$ cat src/rtl/data_collector.sv
// rtl/data_collector.sv - four-channel round-robin collector onto a single registered output stream
module data_collector #(
    parameter int DATA_W  = 8,
    parameter int COUNT_W = 16
) (
    input  logic               clk,
    input  logic               rst,
    input  logic               enable,
    input  logic [DATA_W-1:0]  in0_data,
    input  logic [DATA_W-1:0]  in1_data,
    input  logic [DATA_W-1:0]  in2_data,
    input  logic [DATA_W-1:0]  in3_data,
    input  logic [3:0]         in_valid,
    output logic [3:0]         in_ready,
    output logic [DATA_W-1:0]  out_data,
    output logic [1:0]         out_sel,
    output logic               out_valid,
    input  logic               out_ready,
    output logic [COUNT_W-1:0] xfer_count
);

    localparam logic [0:0] EMPTY = 1'b0;
    localparam logic [0:0] FULL  = 1'b1;

    logic [0:0]        state;
    logic [1:0]        rr_ptr;
    logic [1:0]        grant_idx;
    logic              grant_found;
    logic [DATA_W-1:0] grant_data;
    logic              load_ok;
    logic              accept;
    logic              drain;

    assign out_valid = (state == FULL);
    assign load_ok   = !out_valid || out_ready;
    assign drain     = out_valid && out_ready;

    // Rotating priority: the channel just after the last winner is searched first.
    always_comb begin
        logic [1:0] cand;
        grant_idx   = rr_ptr;
        grant_found = 1'b0;
        cand        = rr_ptr;
        for (int k = 0; k < 4; k++) begin
            cand = rr_ptr + 2'(k);
            if (!grant_found && in_valid[cand]) begin
                grant_idx   = cand;
                grant_found = 1'b1;
            end
        end
    end

    always_comb begin
        grant_data = in0_data;
        case (grant_idx)
            2'd0: grant_data = in0_data;
            2'd1: grant_data = in1_data;
            2'd2: grant_data = in2_data;
            2'd3: grant_data = in3_data;
            default: grant_data = in0_data;
        endcase
    end

    // in_ready is held low throughout reset, independent of any clock edge.
    always_comb begin
        in_ready = 4'b0000;
        if (!rst && enable && load_ok && grant_found)
            in_ready[grant_idx] = 1'b1;
    end

    assign accept = |(in_valid & in_ready);

    always_ff @(posedge clk or posedge rst) begin
        if (rst) begin
            state      <= EMPTY;
            rr_ptr     <= 2'd0;
            out_data   <= '0;
            out_sel    <= 2'd0;
            xfer_count <= '0;
        end else begin
            if (accept) begin
                out_data <= grant_data;
                out_sel  <= grant_idx;
                rr_ptr   <= grant_idx + 2'd1;
            end
            if (drain)
                xfer_count <= xfer_count + COUNT_W'(1);
            // A drain and a reload in the same cycle keep the register full.
            case (state)
                EMPTY:   if (accept) state <= FULL;
                FULL:    if (drain && !accept) state <= EMPTY;
                default: state <= EMPTY;
            endcase
        end
    end

endmodule

$ cat config.mk
export PLATFORM = asap7
export DESIGN_NAME = data_collector
export DESIGN_NICKNAME = d
export VERILOG_FILES = /design/src/rtl/data_collector.sv
export SDC_FILE = /design/constraint.sdc
export NUM_CORES = 1
export LEC_CHECK = 0
export BUFFER_PORTS_ARGS = -buffer_cell BUFx2_ASAP7_75t_R
export CORE_MARGIN = 1.2
export CORE_UTILIZATION = 35
export CORNER = WC
export DETAILED_ROUTE_END_ITERATION = 7
export PLACE_DENSITY = 0.67
export RECOVER_POWER = 50
export SETUP_SLACK_MARGIN = 5.0
export SKIP_CTS_REPAIR_TIMING = 1
export SLEW_MARGIN = 20
export SYNTH_ARGS = -nofsm -noshare
export SYNTH_HDL_FRONTEND = slang
export SYNTH_SLANG_ARGS = --single-unit
export TNS_END_PERCENT = 20
$ cat constraint.sdc
# times in ps, capacitances in fF
create_clock -name clk -period 520 [get_ports clk]
set_input_delay 26 -clock clk [delete_from_list [all_inputs] [get_ports clk]]
set_output_delay 26 -clock clk [all_outputs]
set_load 10 [all_outputs]
# Word level (Yosys, flattened, before mapping)
# Cells that the tools add are included.
totals:
  out_inout_bits: 31
  reg_bits: 29
  input_bits: 40
  elab_cells: 61
op_classes:
  n_lt_le_gt_ge: 6
  muxes: 22
  n_bitwise: 2
  reduce_logical: 18
  n_eq_ne: 3
  n_addsub: 5
ops:
  columns: ["op", "n"]
  rows:
  - ["8-bit case mux with 4 select lines", 1]
  - ["16-bit by 1-bit adder with 16-bit output, second input constant", 1]
  - ["2-bit by 3-bit < comparator with 1-bit output, second input constant", 5]
  - ["1-bit 2-to-1 mux", 11]
  - ["1-bit logical AND", 9]
  - ["1-bit binary-select mux with 2-bit select", 4]
  - ["1-bit logical NOT", 6]
  - ["2-bit 2-to-1 mux", 3]
  - ["2-bit by 1-bit adder with 2-bit output, second input constant", 2]
  - ["2-bit adder, second input constant", 2]
  - ["4-bit AND", 1]
  - ["2-bit equality test, second input constant", 2]
  - ["4-bit 2-to-1 mux", 1]
  - ["4-bit OR reduction", 1]
  - ["1-bit demux with 2-bit select", 1]
  - ["2-bit by 1-bit equality test with 1-bit output, second input constant", 1]
  - ["2-bit by 1-bit >= comparator with 1-bit output, second input constant", 1]
  - ["2-bit logical NOT", 1]
  - ["1-bit case mux with 2 select lines", 1]
  - ["1-bit logical OR", 1]
  - ["1-bit NOT", 1]

# Depth between registers and ports, before layout
# Gate-level depths: netlist of run 1.
depth:
  ltp_word: 23
  depth_mapped: 9
  ltp_nobuf: 6

# Least setup slack after synthesis of run 1
# Ideal clock, no wire load.
synth_timing:
  path_kind: "input -> register"
  start: "in rst"
  end: "reg out_data[1]"
  n_path_buf: 1
  arrival_time_ps: 459.7
  setup_slack_ps: 24.3
  cell_stages: 7
  t_required_ps: 484.0
  setup_ps: 36.0
  path_cell_list: "INVx1 > OA211x2 > BUFx6f > AND2x2 > NAND2x1 > OR3x1 > AND4x2"
synth_via:
  elab_chain_len: 7
synth_rtl:
  columns: ["element", "line", "source"]
  rows:
  - ["from (decl)", "7", "input logic rst,"]
  - ["1-bit logical NOT (no line)", null, null]
  - ["1-bit logical AND (3 in series)", "67", "if (!rst && enable && load_ok && grant_found)"]
  - ["4-bit 2-to-1 mux", "67", null]
  - ["4-bit AND", "71", "assign accept = |(in_valid & in_ready);"]
  - ["4-bit OR reduction", "71", null]
  - ["to (signal assigned)", "82", "out_data <= grant_data;"]
  - ["to (decl)", "15", "output logic [DATA_W-1:0] out_data,"]
# Every way passes these cells.
# A chain may end at the register's enable or synchronous reset.

# Final worst setup path of run 1
layout_timing:
  start: "reg rr_ptr[1]"
  end: "out in_ready[1]"
layout_via:
  elab_chain_len: 17
  elab_cells_between_ends: 31
  cone_classes: "add/sub (3); order compare (2); mux (18); reduce/logical (8)"
layout_rtl:
  columns: ["element", "line", "source"]
  rows:
  - ["from (decl)", "26", "logic [1:0] rr_ptr;"]
  - ["from (signal assigned)", "84", "rr_ptr <= grant_idx + 2'd1;"]
  - ["parallel branches: the longest is 16 deep, another holds 2-bit by 3-bit < comparator with 1-bit output", null, null]
  - ["4-bit 2-to-1 mux *", "67", null]
  - ["to (decl)", "14", "output logic [3:0] in_ready,"]
# Mark *: on every way between the ends. The select of a mux whose other input is x is not followed.

==> results.py, run 1 <==
metrics = {
    "final_layout": {
        "post-route-util_pct": 48.6,
        "drive_gt1_share_pct": 47.7,
        "syn_to_final_growth_pct": 32.8,
        "layout_common_cells": "82 x BUFx2, 32 x INVx1, 29 x OR3x1, 29 x DFFASRHQNx1, 29 x TIEHIx1",
        "diodes": 0,
        "fin_cells": 364,
        "multi_input_comb_area_um2": 12.9,
        "final_common_cell": "BUFx2",
        "final_nets": 341,
        "fillCellCount": 435,
        "register_area_um2": 11.0,
    },
    "die": {
        "io_pins": 71,
        "initial_core_util_pct": 36.6,
        "rows": 31,
        "die_height_um": 11.1,
        "dieArea_um2": 122,
        "die_x_um": 11.1,
        "core_um2": 71.9,
    },
    "status": {
        "run_status": "finished, final reports clean",
    },
    "global_routing": {
        "grt_pass1_vias": 2048,
        "grt_max_degree": 30,
        "grt_pass1_wl_um": 935,
        "grtUsageTotal_pct": 6.01,
        "grt-ovfl-total": 0,
    },
    "synth": {
        "ys_ff_latch": 29,
        "ys.warnings.count": 1,
        "yosys.area.top_type": "DFFASRHQNx1",
        "synth_top_area_share_pct": 41.8,
        "synth-seq-area-share_pct": 41.8,
        "synth_area_per_cell_um2": 0.134,
        "syn_inst": 196,
        "ys_top_cells_by_area": "DFFASRHQNx1 42%, OR3x1 9.7%, AND2x2 7.3%",
        "synth_area_um2": 26.3,
        "yosysUniqueCellTypes": 27,
    },
    "drt": {
        "vias": 2081,
        "drc": 0,
        "drt-wirelength-per-cell_um": 1.63,
        "wirelength_um": 593,
        "drt-pass1-iter-count": 2,
        "drtIter0Drc": 45,
        "antenna_left": 0,
        "vias_per_cell": 5.72,
    },
    "timing": {
        "drv_slew": 0,
        "worstMarginPinSlew_ps": 196,
        "slew-limit-headroom_pct": 38.9,
        "period_share_pct": 94.2,
        "final_hold_viol_count": 0,
        "fin_skew_ps": 4.90,
        "final.min_clock_period_ps": 490,
        "rsz0062_at_grt": "no",
        "max_freq_mhz": 2040,
        "finalSetupViolations": 0,
    },
    "worst_setup_path": {
        "startpoint_type": "register",
        "end_kind": "output port",
        "cp_data_arrival_time_ps": 464,
        "crit_fanout": 7,
        "critPathRequiredTime_ps": 494,
        "path_class": "reg -> out",
    },
    "power": {
        "p_per_area_mw_per_mm2": 8360,
        "ir_drop_v": 0.00211,
        "leakage_nw": 331,
    },
    "worst_hold_path": {
        "hp-class": "in -> reg",
    },
    "clocking": {
        "cts_buffer_depth": 2,
        "numCtsBuffers": 5,
        "clk_pin_slew_ps": 46,
        "cts_tree": "built",
        "clk_latency_ps": 72,
        "cts_num_sinks": 29,
        "root_buffer": "BUFx2",
        "htreeDepth": 2,
    },
    "placement": {
        "io_buffers": 70,
        "place_congestion": 0.550,
        "dp.cells": 350,
        "dp_hpwl_um": 474,
    },
    "job": {
        "drv_cap": 0,
    },
}
==> power by group <==
group	total, mW	switching (mW)	leakage [nW]	internal [mW]
clock	0.0328	0.0180	10.0	0.0148
sequential	0.0875	0.0122	74.4	0.0753
combinational	0.171	0.110	247	0.0612
==> worst max-delay path, cell delays in order, from the launching register on <==
cell	delay [ps]
DFFASRHQNx1	123
INVx1	27
AO22x1	43
AO222x2	84
NOR2x2	31
AND2x2	36
BUFx3	44
==> metrics by stage <==
stage	hold WS (ps)	instance area [µm²]	setup slack, ps	TNS [ps]	power [mW]
after floorplan	48.7	27.5	24.3	0	0.231
after global placement	80.6	33.6	68.0	0	0.256
after detailed placement	80.6	33.6	62.0	0	0.257
after CTS	-7.62	34.3	-20.7	-44.9	0.290
after global routing	2.61	34.9	7.93	0	0.302
final	8.33	34.9	30.1	0	0.292
==> cell families after synthesis <==
| logic type | count (synthesis) | share of synthesized area (%) |
|---|---|---|
| AND/OR/NAND/NOR | 84 | 29.4 |
| AO/OA/AOI/OAI | 28 | 11.6 |
| flip-flops | 29 | 41.8 |
| XOR/XNOR | 12 | 7.49 |
| other | 1 | 0.166 |
| buffers and inverters | 42 | 9.54 |
==> flip-flops by register name, indices dropped and copies added, names as in the netlist <==
name	count
out_data	8
out_sel	2
out_valid	1
rr_ptr	2
xfer_count	16
==> metal layers <==
layer  wire length (µm)  track usage [%]  up-vias
M6                    0                0        0
M3                  244             10.3      132
M2                  226             12.7     1082
M4                   69             2.88       48
M5                   53             4.13        2
M7                    0                0        -
M1                    -                -      817
==> cell usage after synthesis <==
cell type	count
INVx1	32
DFFASRHQNx1	29
OR3x1	29
AND2x2	22
AO21x1	13
XNOR2x2	9
AND4x2	8
OR2x2	8
NAND2x1	6
BUFx6f	4
OA21x2	4
OAI21x1	4
AND3x1	3
AO22x1	3
BUFx3	3
NOR2x1	3
OR4x1	3
XNOR2x1	3
BUFx2	2
AO222x2	1
AO31x2	1
AOI21x1	1
BUFx5	1
NOR3x1	1
OA211x2	1
OR5x1	1
TIEHIx1	1
==> worst paths after layout <==
check | cells past startpoint | slack [ps] | endpoint | start
max in group asynchronous | 3 | 446 | xfer_count[0] | rst
hold reg to reg | 1 | 93 | xfer_count[12] | xfer_count[12]
setup / recovery | 6 | 30 | in_ready[1] | rr_ptr[1]
setup reg to reg | 6 | 57 | xfer_count[12] | xfer_count[1]
hold / removal | 3 | 8 | out_data[0] | in3_data[0]
min in group asynchronous | 3 | 23 | out_data[1] | rst
==> area by class of cell <==
type | instances | share of cell area (%)
clock inverters | 1 | 0.209
tie cells | 29 | 3.63
well taps | 62 | 5.18
repair buffers | 80 | 16.9
clock buffers | 7 | 1.75
flip-flops and latches | 29 | 31.5
multi-input cells | 124 | 36.8
inverters | 32 | 4.01
(Power assumes the default switching activity.)
==> run 2: changes to the inputs <==
--- a/config.mk
+++ b/config.mk
@@ -6,9 +6,11 @@
 export NUM_CORES = 1
 export LEC_CHECK = 0
 export BUFFER_PORTS_ARGS = -buffer_cell BUFx2_ASAP7_75t_R
+export CORE_ASPECT_RATIO = 1.1
 export CORE_MARGIN = 1.2
 export CORE_UTILIZATION = 35
 export CORNER = WC
+export CTS_BUF_LIST = BUFx8_ASAP7_75t_R BUFx16f_ASAP7_75t_R
 export DETAILED_ROUTE_END_ITERATION = 7
 export PLACE_DENSITY = 0.67
 export RECOVER_POWER = 50
==> run 2 against run 1 <==
  * Total power up 3.1%
  * Sequential cell count unchanged
  * Via count down 3.0%
  * Clock skew down 1.7 ps
  * Die area about the same
==> results.py, run 2 (synthesis results as in run 1) <==
metrics = {
    "status": {
        "run_status": "finished, final reports clean",
    },
    "global_routing": {
        "grt_pass1_wl_um": 966,
        "grtUsageTotal_pct": 6.10,
        "grt_max_degree": 30,
        "grt_pass1_vias": 2001,
        "grt-ovfl-total": 0,
    },
    "clocking": {
        "root_buffer": "BUFx8",
        "clk_pin_slew_ps": 21,
        "cts_tree": "built",
        "numCtsBuffers": 5,
        "htreeDepth": 2,
        "clk_latency_ps": 66,
        "cts_num_sinks": 29,
        "cts_buffer_depth": 2,
    },
    "placement": {
        "io_buffers": 70,
        "pre_cts_ws_ps": 59.2,
        "place_congestion": 0.575,
        "dp_hpwl_um": 471,
        "dp.cells": 353,
    },
    "timing": {
        "period_share_pct": 95.0,
        "max_freq_mhz": 2020,
        "final_hold_viol_count": 0,
        "fin_skew_ps": 3.15,
        "slew-limit-headroom_pct": 38.2,
        "worstMarginPinSlew_ps": 198,
        "final.min_clock_period_ps": 494,
        "drv_slew": 0,
        "rsz0062_at_grt": "no",
        "worst_slack_ps": 26.0,
        "finalSetupViolations": 0,
    },
    "final_layout": {
        "syn_to_final_growth_pct": 32.7,
        "top_register": "xfer_count",
        "reg_top3": "xfer_count: 16 flops, out_data: 8 flops",
        "layout_common_cells": "73 x BUFx2, 33 x INVx1, 29 x OR3x1, 29 x DFFASRHQNx1, 29 x TIEHIx1",
        "diodes": 0,
        "fin_cells": 362,
        "drive_gt1_share_pct": 45.9,
        "final_nets": 335,
        "largest_reg_flops": 16,
        "final_common_cell": "BUFx2",
        "post-route-util_pct": 47.7,
    },
    "die": {
        "rows": 33,
        "core_um2": 73.1,
        "io_pins": 71,
        "initial_core_util_pct": 35.9,
        "die_height_um": 11.5,
        "dieArea_um2": 123,
        "die_x_um": 10.7,
    },
    "drt": {
        "antenna_left": 0,
        "wirelength_m2_um": 244,
        "wirelength_um": 600,
        "drc": 0,
        "drt-wirelength-per-cell_um": 1.66,
        "vias": 2019,
        "vias_per_cell": 5.58,
        "dr_wl_m3_um": 261,
        "dr_wl_m4_um": 67,
        "drt-pass1-iter-count": 2,
        "drtIter0Drc": 43,
    },
    "worst_setup_path": {
        "crit_fanout": 7,
        "r2r_slack_ps": 57,
        "end_kind": "output port",
        "crit_slowest_cell": "DFFASRHQNx1",
        "crit_chain": "INVx1 -> AO22x1 -> AO222x2 -> NOR2x1 -> AND2x2 -> BUFx2",
        "path_class": "reg -> out",
        "cp_data_arrival_time_ps": 468,
        "critPathRequiredTime_ps": 494,
        "cpPeakStageDelay_ps": 112,
        "startpoint_type": "register",
    },
    "power": {
        "ir_drop_v": 0.00174,
        "p_per_area_mw_per_mm2": 8620,
        "leakage_nw": 331,
        "finalPower_mw": 0.301,
    },
    "worst_hold_path": {
        "hp-class": "in -> reg",
    },
    "job": {
        "drv_cap": 0,
    },
}
run 2: worst max-delay path: cells and delay by family (launching register included):
family / cells / cell delay [ps]
simple gates: 2 / 81
flops: 1 / 112
compound gates: 2 / 124
buf+inv: 2 / 84
run 2: through the flow:
| step | hold slack [ps] | instance area [µm²] | TNS [ps] |
|---|---|---|---|
| floorplan | 48.7 | 27.5 | 0 |
| global placement | 81.4 | 33.7 | 0 |
| detailed placement | 81.9 | 33.7 | 0 |
| CTS | 8.77 | 34.8 | -1.40 |
| global route | 10.4 | 34.9 | 0 |
| finish | 8.75 | 34.9 | 0 |
run 2: power by group:
part / leakage, nW / internal [mW] / switching [mW]
clock: 18.3 / 0.0265 / 0.0190
combinational: 239 / 0.0587 / 0.108
sequential: 74.4 / 0.0758 / 0.0119
run 2: area by class of cell:
type	instances	area, µm²
tap	66	1.92
sequential	29	11.0
clock inverter	3	0.160
inverter	32	1.40
timing repair buffer	74	5.47
fill	403	38.2
multi-input combinational	124	12.8
tie	29	1.27
clock buffer	5	0.875
run 2: worst paths after layout:
| path | from | endpoint | cells after the start |
|---|---|---|---|
| min | out_ready | out_valid | 3 |
| max reg2reg | xfer_count[1] | xfer_count[12] | 6 |
| max | rr_ptr[1] | in_ready[3] | 6 |
| min in group asynchronous | rst | out_valid | 3 |
| max in group asynchronous | rst | out_data[7] | 3 |
| min reg2reg | xfer_count[12] | xfer_count[12] | 1 |
run 2: metal layers:
metal | vias to the layer above | part of all wire (%) | GRT usage [%]
M7 | - | 0 | 0
M5 | 0 | 4.3 | 1.99
M4 | 26 | 11 | 2.58
M6 | 0 | 0 | 0
M2 | 1063 | 41 | 14.2
M1 | 801 | - | -
M3 | 129 | 44 | 11.3
==> run 3: changes to the inputs <==
--- a/config.mk
+++ b/config.mk
@@ -8,11 +8,12 @@
 export BUFFER_PORTS_ARGS = -buffer_cell BUFx2_ASAP7_75t_R
 export CORE_ASPECT_RATIO = 1.1
 export CORE_MARGIN = 1.2
-export CORE_UTILIZATION = 35
+export CORE_UTILIZATION = 51
 export CORNER = WC
 export CTS_BUF_LIST = BUFx8_ASAP7_75t_R BUFx16f_ASAP7_75t_R
+export CTS_CLUSTER_DIAMETER = 10
 export DETAILED_ROUTE_END_ITERATION = 7
-export PLACE_DENSITY = 0.67
+export PLACE_DENSITY = 0.88
 export RECOVER_POWER = 50
 export SETUP_SLACK_MARGIN = 5.0
 export SKIP_CTS_REPAIR_TIMING = 1
==> run 3 against run 2 <==
  * Worst setup slack got worse by 5.8 ps
  * Clock power decreased by 0.9%
  * Fmax decreased by 1.2%
  * Non-clock buffer count increased by 4
  * Core utilization increased by 23 points
  * Sequential power increased by 0.5%
  * Largest power group unchanged
==> results.py, run 3 (synthesis results as in run 1) <==
metrics = {
    "timing": {
        "worst_slack_ps": 20.3,
        "worstMarginPinSlew_ps": 192,
        "fin_skew_ps": 2.74,
        "fin_tns_setup_ps": 0,
        "finalSetupViolations": 0,
        "final_hold_viol_count": 0,
        "drv_slew": 0,
        "rsz0062_at_grt": "yes",
        "hold_slack_ps": 10.6,
        "final.min_clock_period_ps": 500,
        "max_freq_mhz": 2000,
        "slew-limit-headroom_pct": 40.0,
        "period_share_pct": 96.1,
    },
    "final_layout": {
        "syn_to_final_growth_pct": 32.3,
        "drive_gt1_share_pct": 46.7,
        "post-route-util_pct": 70.7,
        "largest_reg_flops": 16,
        "final_nets": 339,
        "top_register": "xfer_count",
        "fillCellCount": 285,
        "register_area_um2": 11.0,
        "diodes": 0,
        "multi_input_comb_area_um2": 12.8,
        "final_common_cell": "BUFx2",
        "reg_top3": "xfer_count: 16 flops, out_data: 8 flops",
        "fin_cells": 354,
        "stdcell_area_um2": 34.8,
        "layout_common_cells": "77 x BUFx2, 33 x INVx1, 29 x OR3x1, 29 x DFFASRHQNx1, 29 x TIEHIx1",
    },
    "job": {
        "drv_cap": 0,
    },
    "die": {
        "initial_core_util_pct": 53.4,
        "die_x_um": 9.25,
        "rows": 27,
        "dieArea_um2": 91.8,
        "io_pins": 71,
        "die_height_um": 9.93,
        "core_um2": 49.2,
    },
    "global_routing": {
        "grt_max_degree": 30,
        "grt_pass1_vias": 1985,
        "grt_pass1_wl_um": 893,
        "grtUsageTotal_pct": 7.63,
        "grt-ovfl-total": 0,
    },
    "clocking": {
        "clk_latency_ps": 66,
        "htreeDepth": 2,
        "cts_tree": "built",
        "cts_buffer_depth": 2,
        "numCtsBuffers": 5,
        "clk_pin_slew_ps": 19,
        "root_buffer": "BUFx8",
        "cts_num_sinks": 29,
    },
    "drt": {
        "antenna_left": 0,
        "drt-pass1-iter-count": 2,
        "drt-wirelength-per-cell_um": 1.60,
        "wirelength_um": 566,
        "vias": 2108,
        "vias_per_cell": 5.95,
        "drc": 0,
        "drtIter0Drc": 21,
    },
    "placement": {
        "io_buffers": 70,
        "dp.cells": 341,
        "place_area_um2": 33.3,
        "pre_cts_ws_ps": 59.2,
        "place_congestion": 0.528,
        "dp_hpwl_um": 448,
    },
    "worst_hold_path": {
        "hp-class": "in -> reg",
    },
    "worst_setup_path": {
        "end_kind": "output port",
        "worst-path-buf-inv": 2,
        "crit_chain": "INVx1 -> AO22x1 -> AO222x2 -> NOR2x1 -> AND2x2 -> BUFx2",
        "cp_data_arrival_time_ps": 474,
        "cp_top_family": "compound AO/OA/AOI/OAI gates",
        "cpPeakStageDelay_ps": 117,
        "path_class": "reg -> out",
        "startpoint_type": "register",
        "critPathRequiredTime_ps": 494,
        "crit_slowest_cell": "DFFASRHQNx1",
        "crit_fanout": 7,
    },
    "power": {
        "leakage_nw": 334,
        "p_per_area_mw_per_mm2": 8720,
        "ir_drop_v": 0.00211,
        "finalPower_mw": 0.303,
    },
    "status": {
        "run_status": "finished, final reports clean",
    },
}
==> run 3: cell types whose count changed in the layout (fill, tap and decap cells not counted) <==
cell / before / now
BUFx3: 0 / 1
BUFx2: 73 / 77
BUFx6f: 1 / 0
==> run 3: worst paths after layout <==
kind                       slack [ps]              to  cells after the start            from
max                                20     in_ready[1]                      6       rr_ptr[1]
min                                11       out_valid                      3       out_ready
max reg2reg                        59  xfer_count[12]                      6   xfer_count[1]
min reg2reg                        94  xfer_count[12]                      1  xfer_count[12]
max in group asynchronous         437  xfer_count[11]                      3             rst
min in group asynchronous          40     out_data[7]                      3             rst
==> run 3: power breakdown <==
| group | switching [mW] | internal, mW |
|---|---|---|
| registers | 0.0123 | 0.0758 |
| logic | 0.109 | 0.0607 |
| clock network | 0.0187 | 0.0265 |
| total | 0.140 | 0.163 |
==> run 3: metal layers <==
layer / GRT usage, % / up-vias / wire length, µm
M4: 3.51 / 52 / 66
M3: 14.3 / 169 / 261
M7: 0 / - / 0
M5: 4.36 / 0 / 51
M6: 0 / 0 / 0
M1: - / 811 / -
M2: 15.5 / 1076 / 187
==> run 3: final cells by class <==
cell class,count,area share (%)
multi-input combinational,124,36.8
sequential,29,31.6
timing repair buffer,78,16.4
tap,54,4.53
inverter,32,4.03
tie,29,3.65
clock buffer,5,2.52
clock inverter,3,0.461
==> run 3: tightest hold or removal path, delay by kind of cell <==
| family | cells | cell delay (ps) |
|---|---|---|
| compound gates | 1 | 32 |
| buf+inv | 2 | 39 |
